### config.mk
export PLATFORM = ihp-sg13g2
export DESIGN_NAME = trans_framer
export DESIGN_NICKNAME = d
export VERILOG_FILES = /design/src/rtl/trans_framer.sv
export SDC_FILE = /design/constraint.sdc
export NUM_CORES = 1
export LEC_CHECK = 0
export BUFFER_PORTS_ARGS = -buffer_cell sg13g2_buf_2
export CAP_MARGIN = 25
export CORE_ASPECT_RATIO = 0.75
export CORE_UTILIZATION = 48
export CTS_CLUSTER_DIAMETER = 60
export DETAILED_ROUTE_END_ITERATION = 10
export GPL_ROUTABILITY_DRIVEN = 0
export PLACE_DENSITY_LB_ADDON = 0.25
export SLEW_MARGIN = 0
export SYNTH_ARGS = -nofsm -noshare
export SYNTH_HDL_FRONTEND = slang
export SYNTH_SLANG_ARGS = --single-unit
export TNS_END_PERCENT = 5
### constraint.sdc
create_clock -name clk -period 15.1 [get_ports clk]
set_input_delay 0 -clock clk [delete_from_list [all_inputs] [get_ports clk]]
set_output_delay 0 -clock clk [all_outputs]
set_load 0.01 [all_outputs]
### src/rtl/trans_framer.sv
// rtl/trans_framer.sv - byte-serial to 128-bit transaction word framer with output FIFO
module trans_framer #(
   parameter int FIFO_DEPTH      = 4,
   parameter int BIT_BLOCK_START = 9,
   parameter int CNT_WIDTH       = 16
) (
   input  logic                          clk,
   input  logic                          rst,
   input  logic [7:0]                    byte_i,
   input  logic                          byte_valid_i,
   output logic                          byte_ready_o,
   input  logic                          sob_i,
   output logic [127:0]                  data_o,
   output logic                          valid_o,
   input  logic                          ack_i,
   output logic [$clog2(FIFO_DEPTH):0]   fifo_level_o,
   output logic [CNT_WIDTH-1:0]          frame_count_o
);

   localparam int PTR_W = $clog2(FIFO_DEPTH);
   localparam int LVL_W = PTR_W + 1;

   localparam logic [LVL_W-1:0]     LVL_FULL = LVL_W'(FIFO_DEPTH);
   localparam logic [LVL_W-1:0]     LVL_ONE  = LVL_W'(1);
   localparam logic [PTR_W-1:0]     PTR_ONE  = PTR_W'(1);
   localparam logic [CNT_WIDTH-1:0] CNT_ONE  = CNT_WIDTH'(1);

   // Assembly state
   logic [3:0]   idx_q, idx_d;
   logic [127:0] shift_q, shift_d;
   logic         sob_q, sob_d;

   // FIFO state; level is a separate counter so full and empty are unambiguous
   logic [PTR_W-1:0]     wr_ptr_q, wr_ptr_d;
   logic [PTR_W-1:0]     rd_ptr_q, rd_ptr_d;
   logic [LVL_W-1:0]     level_q, level_d;
   logic [CNT_WIDTH-1:0] count_q, count_d;
   logic [127:0]         mem_q [FIFO_DEPTH];

   logic         xfer;
   logic         push;
   logic         pop;
   logic [127:0] word;

   // Ready drops while in reset and whenever the FIFO is full; bytes stall, never drop
   assign byte_ready_o = !rst && (level_q != LVL_FULL);
   assign xfer         = byte_valid_i && byte_ready_o;
   assign push         = xfer && (idx_q == 4'd15);
   assign pop          = ack_i && (level_q != '0);

   assign valid_o       = (level_q != '0);
   assign data_o        = mem_q[rd_ptr_q];
   assign fifo_level_o  = level_q;
   assign frame_count_o = count_q;

   // Place each transferred byte at its slot; byte k lands at [127-8k -: 8]
   always_comb begin
      idx_d   = idx_q;
      shift_d = shift_q;
      sob_d   = sob_q;
      if (xfer) begin
         idx_d = idx_q + 4'd1;
         shift_d[{~idx_q, 3'b111} -: 8] = byte_i;
         if (idx_q == 4'd0) begin
            sob_d = sob_i;
         end
      end
      // The completed word includes the byte arriving this cycle; OR in the block-start flag
      word                  = shift_d;
      word[BIT_BLOCK_START] = shift_d[BIT_BLOCK_START] | sob_q;
   end

   // Pointer, level and frame counter next-state; push and pop together leave level unchanged
   always_comb begin
      wr_ptr_d = wr_ptr_q;
      rd_ptr_d = rd_ptr_q;
      level_d  = level_q;
      count_d  = count_q;
      if (push) begin
         wr_ptr_d = wr_ptr_q + PTR_ONE;
         count_d  = count_q + CNT_ONE;
      end
      if (pop) begin
         rd_ptr_d = rd_ptr_q + PTR_ONE;
      end
      if (push && !pop) begin
         level_d = level_q + LVL_ONE;
      end else if (pop && !push) begin
         level_d = level_q - LVL_ONE;
      end
   end

   // Control registers; reset discards any partial word and all buffered words
   always_ff @(posedge clk or posedge rst) begin
      if (rst) begin
         idx_q    <= '0;
         shift_q  <= '0;
         sob_q    <= 1'b0;
         wr_ptr_q <= '0;
         rd_ptr_q <= '0;
         level_q  <= '0;
         count_q  <= '0;
      end else begin
         idx_q    <= idx_d;
         shift_q  <= shift_d;
         sob_q    <= sob_d;
         wr_ptr_q <= wr_ptr_d;
         rd_ptr_q <= rd_ptr_d;
         level_q  <= level_d;
         count_q  <= count_d;
      end
   end

   // Word storage; cleared on reset so data_o reads zero out of reset
   always_ff @(posedge clk or posedge rst) begin
      if (rst) begin
         for (int i = 0; i < FIFO_DEPTH; i++) begin
            mem_q[i] <= '0;
         end
      end else if (push) begin
         mem_q[wr_ptr_q] <= word;
      end
   end

endmodule
==> results of run 1 <==
sequential cells by signal, indices dropped and copies added, names as in the netlist:
signal	cells
mem_q	512
frame_count_o	16
wr_ptr_q	2
idx_q	4
sob_q	1
rd_ptr_q	2
shift_q	120
fifo_level_o	3
report_power, final:
group,internal [mW],switching [mW],total [mW]
Combinational,0.562,0.398,0.961
Sequential,2.83,0.145,2.97
Clock,1.12,0.538,1.66
metrics by stage:
| step | instance area (sq um) | setup slack [ns] | hold WS (ns) | util |
|---|---|---|---|---|
| final | 59000 | 12.32 | 0.251 | 0.545 |
| after global routing | 59000 | 12.12 | 0.194 | 0.545 |
| after CTS | 59000 | 12.38 | 0.186 | 0.545 |
| after detailed placement | 53400 | 12.58 | 0.193 | 0.494 |
| after global placement | 53400 | 12.59 | 0.197 | 0.494 |
| after floorplan | 52600 | 3.82 | 0.0353 | - |
final timing paths:
check,from,end,slack [ns],depth (start not counted)
max,rst,mem_q[196],12.32,12
max in group asynchronous,rst,mem_q[31],12.88,11
min,byte_i[4],shift_q[60],0.25,3
min reg2reg,frame_count_o[15],frame_count_o[15],0.28,1
max reg2reg,fifo_level_o[2],mem_q[196],12.61,9
min in group asynchronous,rst,shift_q[43],0.36,3
worst reg2reg max path, delay by kind of cell (launching register included):
family          cells  stage delay [ns]
compound gates      1             0.14
simple gates        2             0.69
buf+inv             5             1.15
flops               1             0.22
mux                 1             0.17
cell type report:
cell class                      instances  area (sq um)
Multi-Input combinational cell       1174         17100
Sequential cell                       660         32300
Fill cell                            5361         49200
Inverter                               59           323
Timing Repair Buffer                  482          3910
Clock inverter                          5          29.0
Clock buffer                          117          5310
cells in the mapped netlist (all sizes together):
cell type / number
xnor2: 22
nor3: 3
and4: 2
nor4: 8
o21ai: 274
a21oi: 27
nand2b: 3
and3: 5
or3: 1
inv: 59
and2: 6
nor2b: 5
buf: 200
a21o: 1
nor2: 33
xor2: 3
nand2: 288
nand4: 10
dfrbpq: 660
nand3: 18
mux2: 336
mux4: 128
a221oi: 1
per-layer routing:
metal / wire [um] / global-route usage
Metal3: 42700 / 0.151
Metal2: 51900 / 0.220
Metal5: 0 / 0
Metal4: 773 / 0.000187
kinds of logic after synthesis:
group	share of synthesized area
XOR/XNOR	0.00690
AND/OR/NAND/NOR	0.0568
flip-flops	0.615
buffers and inverters	0.0603
multiplexers	0.209
AO/OA/AOI/OAI	0.0525
==> key figures, run 1 <==
Run status
  • Status: complete, but fails checks
  • Failing checks: fanout limit

Drt
  • Via count: between 15k and 20k
  • Vias/cell: ~7
  • Routed Antenna Nets: 0
  • Remaining routing DRC violations: 0
  • Final wirelength: about 95 mm
  • DRT Pass-1 Iters: 4
  • Initial DRC count: between 700 and 800
  • Routed len/inst: between 30 and 40 um

STA
  • Max-slew violation count: 0
  • RSZ-0062 raised after global routing: no
  • Final period util: 0.184
  • Fmax: roughly 0.36 GHz
  • Setup violators final: 0
  • Post-layout minimum cycle time: between 2 and 3 ns
  • Pin slew with the least headroom to its limit: ~1.5 ns
  • Layout Skew: slightly above 0.01 ns
  • Max-fanout violation count: 1
  • Final Hold Vio Count: 0
  • Relative slew slack: 0.396
  • TNS Setup: 0 ns

CTS
  • Inserted Clock Buffers: about 100
  • Worst-Skew Late Latency: ~0.34 ns
  • CTS Buffer Depth: 3
  • CTS hold repair buffers: 13
  • TritonCTS clock tree: built
  • Setup Buffers After CTS: 0
  • Clock Sinks: 660
  • H-Tree Depth: 4
  • Post_cts resized: 0
  • Root Buffer: buf_16
  • Clock Pin Slew Worst Setup and Hold Paths: approximately 0.02 ns

Yosys
  • Dominant cell type by area after synthesis: dfrbpq_1
  • Post-synth top area share: 0.615
  • Synthesized flop and latch total: 660
  • Cell Area, Synth: between 0.05 and 0.06 sq mm
  • Synth Area per Inst: 25.1 sq um
  • Syn Nets: between 2k and 2.5k
  • Distinct cells, synth: 31
  • Synth top area cells: dfrbpq_1 (61%), mux2_1 (12%), mux4_1 (9.3%)
  • YS warnings: 1
  • Post-Syn Instances: 2093
  • Register area share after synthesis: 0.615

Placed design
  • Number of port buffers: around 160
  • Placed cell count: between 2k and 2.5k
  • DP HPWL: between 70 and 80 mm

Setup path
  • Crit start category: input pin
  • Worst Path Buf+Inv: 8
  • Critical Path RT: 15.31 ns
  • Family with the most delay on the worst path: buffers and inverters
  • Max incr delay on CP: between 0.5 and 0.6 ns
  • Crit path max-delay cell type: nand4_1
  • CP max FO: 8
  • CP most frequent cell: buf_1
  • Crit path capture type: flip-flop
  • Crit-path cells: dlygate4sd3_1 -> buf_2 -> nand2b_1 -> dlygate4sd3_1 -> a21oi_2 -> buf_1 -> nand4_1 -> buf_1 -> buf_1 -> buf_1 -> buf_1 -> mux2_1
  • Critical path class: input pin to flip-flop
  • Crit path DAT: around 3.0 ns

Pwr
  • PD cells: ~95 mW/mm^2
  • Worst vdd ir: ~1.6 mV
  • Leakage Power: approximately 3500 nW
  • Total chip power: between 5 and 6 mW

Global routing
  • Global-route wire length before repair: between 100 and 150 mm
  • Initial antenna violation count: 0
  • Largest net degree at the start of global routing: 17
  • GRT Util Overall: 0.0912
  • Vias in the first global route: between 15k and 20k
  • Grt total ovfl: 0

Final layout
  • Area delta synth->final: 12.2%
  • Nets@finish: 2493
  • Most common cell after layout, fill and taps aside: dfrbpq_1
  • Most frequent cells in the layout: dfrbpq_1 (660), mux2_1 (336), buf_1 (308)
  • Ratio of cells with drive above 1 in the final layout: 0.114
  • Post-route insts no fill: roughly 2.5k
  • Antenna diodes: 0

Job
  • Number of max-cap violations: 0

Min path
  • Worst Hold Class: input pin to flip-flop

Die
  • Chip Height: about 320 um
  • I/O pins: about 160
  • Row count: 75
  • Initial core utilization: 0.486
  • Die Wd: 417 um
  • Core area: between 0.1 and 0.15 sq mm
  • N_taps: 0
  • Die ar.: 0.134 sq mm
Power figures use the tool's default switching activity.
==> run 2, diff against run 1 <==
Clock period 15.1 ns to 2.88 ns, I/O delays scaled along.
==> key figures, run 2 (synthesis results as in run 1) <==
Run status
  • Status: complete, but fails checks
  • Failing checks: fanout limit

Min path
  • Worst Hold Class: input pin to flip-flop
  • Min-delay src: byte_i[5]

Final layout
  • Most common cell after layout, fill and taps aside: dfrbpq_1
  • Max reg flops: 512 (unchanged)
  • Multi-input logic area: 0.0171 sq mm (unchanged)
  • Area delta synth->final: 12.5%
  • Ratio of cells with drive above 1 in the final layout: 0.122 (+0.00789)
  • Core occupancy in the finished layout: 0.547 (+0.00159)
  • Reg with most FFs: mem_q
  • Most frequent cells in the layout: dfrbpq_1 (660), mux2_1 (336), buf_1 (311)
  • Register area: 0.0323 sq mm (unchanged)
  • Fill count: 5373 (+0.22%)
  • Antenna diodes: 0 (unchanged)
  • Post-route insts no fill: 2524 (+1.1%)
  • Nets@finish: 2515 (+0.88%)

Pwr
  • Comb power frac: 0.173 (about the same)
  • Worst vdd ir: 8.25 mV (+420%)
  • Int Power: 23.6 mW (+420%)
  • Sw Pwr: 5.73 mW (+430%)
  • Sw Ratio: 0.196 (+0.00239)
  • PD cells: 496 mW/mm^2 (+420%)
  • Clock share of power: 0.295 (-0.002)
  • Flop pwr share: 0.533 (+0.002)
  • Leakage Power: 3520 nW (-0.34%)

CTS
  • Setup Buffers After CTS: 0 (unchanged)
  • TritonCTS clock tree: built
  • CTS Buffer Depth: 3 (unchanged)
  • Clock Pin Slew Worst Setup and Hold Paths: 0.02 ns (about the same)
  • Clock Sinks: 660 (unchanged)
  • H-Tree Depth: 4 (unchanged)
  • Root Buffer: buf_16
  • Inserted Clock Buffers: 103 (unchanged)
  • Post_cts resized: 0 (unchanged)
  • Worst-Skew Late Latency: 0.34 ns (about the same)

Setup path
  • CP max FO: 8 (unchanged)
  • Max incr delay on CP: 0.56 ns (about the same)
  • Crit path max-delay cell type: nand4_1
  • Critical path origin: idx_q[1]
  • Critical Path RT: 3.09 ns (-12.22 ns)
  • Crit-path cells: buf_1 -> and2_1 -> nand4_1 -> buf_1 -> buf_1 -> buf_1 -> mux2_1
  • Reg2reg start: idx_q[1]
  • Critical path class: flip-flop to flip-flop
  • Crit start category: flip-flop
  • Crit path capture type: flip-flop
  • CP most frequent cell: buf_1
  • Crit path DAT: 2.26 ns (-0.73 ns)

STA
  • Final Hold Vio Count: 0 (unchanged)
  • TNS Setup: 0 ns (unchanged)
  • Max-slew violation count: 0 (unchanged)
  • Post-layout minimum cycle time: 2.05 ns
  • Relative slew slack: 0.733 (+0.337)
  • Final period util: 0.712
  • Setup violators final: 0 (unchanged)
  • RSZ-0062 raised after global routing: no
  • Worst setup margin: 0.829 ns (-11.49 ns)
  • Pin slew with the least headroom to its limit: 0.669 ns (-0.845 ns)
  • Layout Skew: 0.00739 ns (-0.00280 ns)
  • Max-fanout violation count: 1 (unchanged)
  • Fmax: 0.487 GHz

Global routing
  • Global-route wire length before repair: 146 mm (+0.92%)
  • GRT Util Overall: 0.0925 (+0.00132)
  • Initial antenna violation count: 0 (unchanged)
  • Vias in the first global route: 19.1k (+0.60%)
  • Largest net degree at the start of global routing: 17 (unchanged)
  • Grt total ovfl: 0 (unchanged)

Die
  • Die Wd: 417 um (unchanged)
  • Core area: 0.108 sq mm (unchanged)
  • Initial core utilization: 0.486 (unchanged)
  • I/O pins: 162 (unchanged)
  • N_taps: 0 (unchanged)
  • Chip Height: 322 um (unchanged)
  • Row count: 75 (unchanged)
  • Die ar.: 0.134 sq mm (unchanged)

Drt
  • Routed Antenna Nets: 0 (unchanged)
  • Via count: 17.4k (+0.50%)
  • Initial DRC count: 863 (+16%)
  • Routed len/inst: 38.2 um (-0.15%)
  • Remaining routing DRC violations: 0 (unchanged)
  • Vias/cell: 6.89 (-0.57%)
  • Final wirelength: 96.4 mm (+0.93%)
  • DRT Pass-1 Iters: 5 (+1)

Job
  • Number of max-cap violations: 0 (unchanged)

Placed design
  • Setup WS pre-CTS: 0.835 ns (-11.75 ns)
  • Number of port buffers: 161 (unchanged)
  • DP HPWL: 70.3 mm (+0.26%)
  • Placed cell count: 2385 (+0.97%)
## run 2: final timing paths
kind,cells past startpoint,slack (ns),to
min in group asynchronous,3,0.30,mem_q[496]
worst min register to register,2,0.28,mem_q[151]
worst max-delay path,7,0.83,mem_q[63]
worst max register to register,7,0.83,mem_q[63]
worst min-delay path,4,0.23,shift_q[61]
max in group asynchronous,8,1.54,mem_q[456]
## run 2: final cells by class
cell class                 count  area share
sequential                   660       0.547
multi-input combinational   1174       0.289
clock buffer                 116      0.0882
timing repair buffer         504      0.0696
inverter                      59     0.00567
clock inverter                11     0.00120
## run 2: power by group through the flow
stage	Clock (mW)	Sequential, mW	Combinational [mW]
detailed placement	0	15.7	5.08
global route	9.01	15.8	5.45
global placement	0	15.7	5.02
floorplan	0	15.4	4.35
finish	8.64	15.6	5.07
CTS	8.67	15.6	5.13
## run 2: metal layers
| layer | vias to the layer above | global-route usage | routed length [um] |
|---|---|---|---|
| Metal1 | 8839 | - | - |
| Metal4 | 4 | 0 | 952 |
| Metal5 | - | 0 | 44 |
| Metal3 | 154 | 0.152 | 42900 |
| Metal2 | 8392 | 0.224 | 52400 |
## run 2: through the flow
step	power [mW]	cell area, sq um	hold slack [ns]
2_1_floorplan	19.7	52600	0.0353
3_3_place_gp	20.7	53700	0.184
3_5_place_dp	20.8	53700	0.187
4_1_cts	29.4	59200	0.190
5_1_grt	30.2	59200	0.188
6_report	29.3	59200	0.228
## run 2: worst max-delay path, delay by kind of cell (launching register included)
| kind | cells | cell delay, ns |
|---|---|---|
| DFF | 1 | 0.20 |
| buffers and inverters | 4 | 0.77 |
| and+or+nand+nor | 2 | 0.77 |
| muxes | 1 | 0.18 |
## run 2: repair_timing
| action | in CTS | in global routing |
|---|---|---|
| hold buffers | 12 | 0 |
| endpoints found under the setup margin | 0 | 0 |
| hold endpoints to repair | 39 | 0 |
==> run 3, diff against run 2 <==
Clock period 2.88 ns to 1.8 ns, I/O delays scaled along.
==> key figures, run 3 (synthesis results as in run 1) <==
Setup path
  • Crit path max-delay cell type: buf_1
  • R2r worst-path depth: 5 (-2)
  • Crit-path cells: nand2_1 -> nor4_2 -> buf_2 -> buf_1 -> mux2_1
  • Crit path capture type: flip-flop
  • Reg2reg start: idx_q[3]
  • Max incr delay on CP: 0.30 ns (-0.26 ns)
  • Crit start category: flip-flop
  • Reg2reg setup slack: 0.15 ns (-0.68 ns)
  • Crit path DAT: 1.86 ns (-0.40 ns)
  • CP max FO: 7 (-1)
  • Reg-to-reg endpoint: mem_q[369]
  • Critical path class: flip-flop to flip-flop
  • Critical Path RT: 2.01 ns (-1.08 ns)

Final layout
  • Nets@finish: 2560 (+1.8%)
  • Max reg flops: 512 (unchanged)
  • Most frequent cells in the layout: dfrbpq_1 (660), mux2_1 (336), nand2_1 (288)
  • Multi-input logic area: 0.0171 sq mm (unchanged)
  • Core occupancy in the finished layout: 0.555 (+0.00773)
  • Reg with most FFs: mem_q
  • Antenna diodes: 0 (unchanged)
  • Register area: 0.0323 sq mm (unchanged)
  • Fill count: 5274 (-1.8%)
  • Area delta synth->final: 14.1%
  • Ratio of cells with drive above 1 in the final layout: 0.148 (+0.0256)
  • Most common cell after layout, fill and taps aside: dfrbpq_1

CTS
  • Clock Sinks: 660 (unchanged)
  • Clock Pin Slew Worst Setup and Hold Paths: 0.02 ns (about the same)
  • CTS Buffer Depth: 3 (unchanged)
  • Worst-Skew Late Latency: 0.34 ns (about the same)
  • Inserted Clock Buffers: 104 (+0.97%)
  • Root Buffer: buf_16
  • H-Tree Depth: 4 (unchanged)
  • TritonCTS clock tree: built

Die
  • Chip Height: 322 um (unchanged)
  • Die ar.: 0.134 sq mm (unchanged)
  • Core area: 0.108 sq mm (unchanged)
  • Row count: 75 (unchanged)
  • I/O pins: 162 (unchanged)
  • Die Wd: 417 um (unchanged)
  • N_taps: 0 (unchanged)
  • Initial core utilization: 0.486 (unchanged)

STA
  • Max-slew violation count: 0 (unchanged)
  • Worst setup margin: 0.152 ns (-0.676 ns)
  • RSZ-0062 raised after global routing: no
  • TNS Setup: 0 ns (unchanged)
  • Final Hold Vio Count: 0 (unchanged)
  • Pin slew with the least headroom to its limit: 0.508 ns (-0.161 ns)
  • Final period util: 0.915 (+0.203)
  • Max-fanout violation count: 1 (unchanged)
  • Post-layout minimum cycle time: 1.65 ns (-0.404 ns)
  • Fmax: 0.607 GHz (+24%)
  • Relative slew slack: 0.797 (+0.0641)
  • Layout Skew: 0.00751 ns (+0.000114 ns)
  • Setup violators final: 0 (unchanged)

Global routing
  • Largest net degree at the start of global routing: 17 (unchanged)
  • Most Used Layer, Global Route: Metal2
  • GRT Util Overall: 0.0944 (+0.00193)
  • Global-route wire length before repair: 149 mm (+1.7%)
  • Vias in the first global route: 19.3k (+1.1%)
  • GR Layer Usage Metal4: 0.000218 (+0.000218)
  • Grt total ovfl: 0 (unchanged)
  • Grt Metal3 use: 0.155 (+0.00331)
  • Global Route Metal2 Usage: 0.228 (+0.00426)
  • Initial antenna violation count: 0 (unchanged)

Pwr
  • Leakage Power: 3500 nW (-0.65%)
  • PD cells: 788 mW/mm^2 (+59%)
  • Worst vdd ir: 20.4 mV (+150%)

Drt
  • Vias/cell: 6.95 (+0.91%)
  • Routed Antenna Nets: 0 (unchanged)
  • Initial DRC count: 845 (-2.1%)
  • Final wirelength: 98.7 mm (+2.4%)
  • Remaining routing DRC violations: 0 (unchanged)
  • Routed len/inst: 38.4 um (+0.67%)
  • DRT Pass-1 Iters: 5 (unchanged)
  • Via count: 17.9k (+2.7%)

Placed design
  • Number of port buffers: 161 (unchanged)
  • Setup WS pre-CTS: 0.116 ns (-0.719 ns)
  • DP HPWL: 72.3 mm (+2.8%)

Min path
  • Worst Hold Class: input pin to asynchronous set/reset pin

Run status
  • Failing checks: fanout limit
  • Status: complete, but fails checks

Job
  • Number of max-cap violations: 0 (unchanged)
==> run 3: cell count changes in the layout (fill, tap and decap cells not counted) <==
cell,change
buf_1,-27
buf_16,+1
buf_2,+35
buf_4,+18
buf_8,+17
inv_2,-2
inv_4,+2
==> run 3: worst max-delay path by stage <==
stage                               start  cells past startpoint         endpoint
after detailed placement  fifo_level_o[2]                      7       mem_q[394]
after CTS                     rd_ptr_q[0]                      4      data_o[122]
after global routing             idx_q[3]                      5       mem_q[153]
after global placement           idx_q[3]                      5       mem_q[409]
after floorplan                       rst                      1  fifo_level_o[0]
final                            idx_q[3]                      5       mem_q[369]
==> run 3: final cells by class <==
type                    instances  area share
multi-input cells            1174       0.285
clock inverters                11     0.00130
flip-flops and latches        660       0.539
inverters                      59     0.00560
repair buffers                548      0.0821
clock buffers                 116      0.0873
==> run 3: power breakdown <==
part / internal [mW] / switching (mW)
registers: 23.7 / 1.31
logic: 4.93 / 3.43
clock network: 9.33 / 4.53
==> run 3: metrics by stage <==
step	power [mW]	instance area [sq um]	hold slack, ns	cells
3_3_place_gp	33.4	54400	0.188	2426
6_report	47.2	60000	0.0362	2568
5_1_grt	48.7	60000	0.00550	2568
2_1_floorplan	31.6	52600	0.0353	2093
4_1_cts	47.4	60000	0.00181	2565
3_5_place_dp	33.6	54400	0.194	2426
==> run 3: metal layers <==
| metal | vias to the layer above | routed length (um) |
|---|---|---|
| Metal4 | 2 | 1380 |
| Metal3 | 206 | 44200 |
| Metal1 | 8940 | - |
| Metal5 | - | 1 |
| Metal2 | 8705 | 53100 |
==> run 3: what timing repair did <==
item | CTS | global route
hold buffers | 12 | 0
hold endpoints to repair | 26 | 0
setup buffers | 0 | 3
resized for setup | 0 | 1
endpoints found under the setup margin | 0 | 17
==> run 3: critical path, delay by kind of cell, from the launching register on <==
kind | cells | cell delay [ns]
AND/OR/NAND/NOR | 2 | 0.47
multiplexers | 1 | 0.23
buffers and inverters | 2 | 0.54
flip-flops | 1 | 0.29
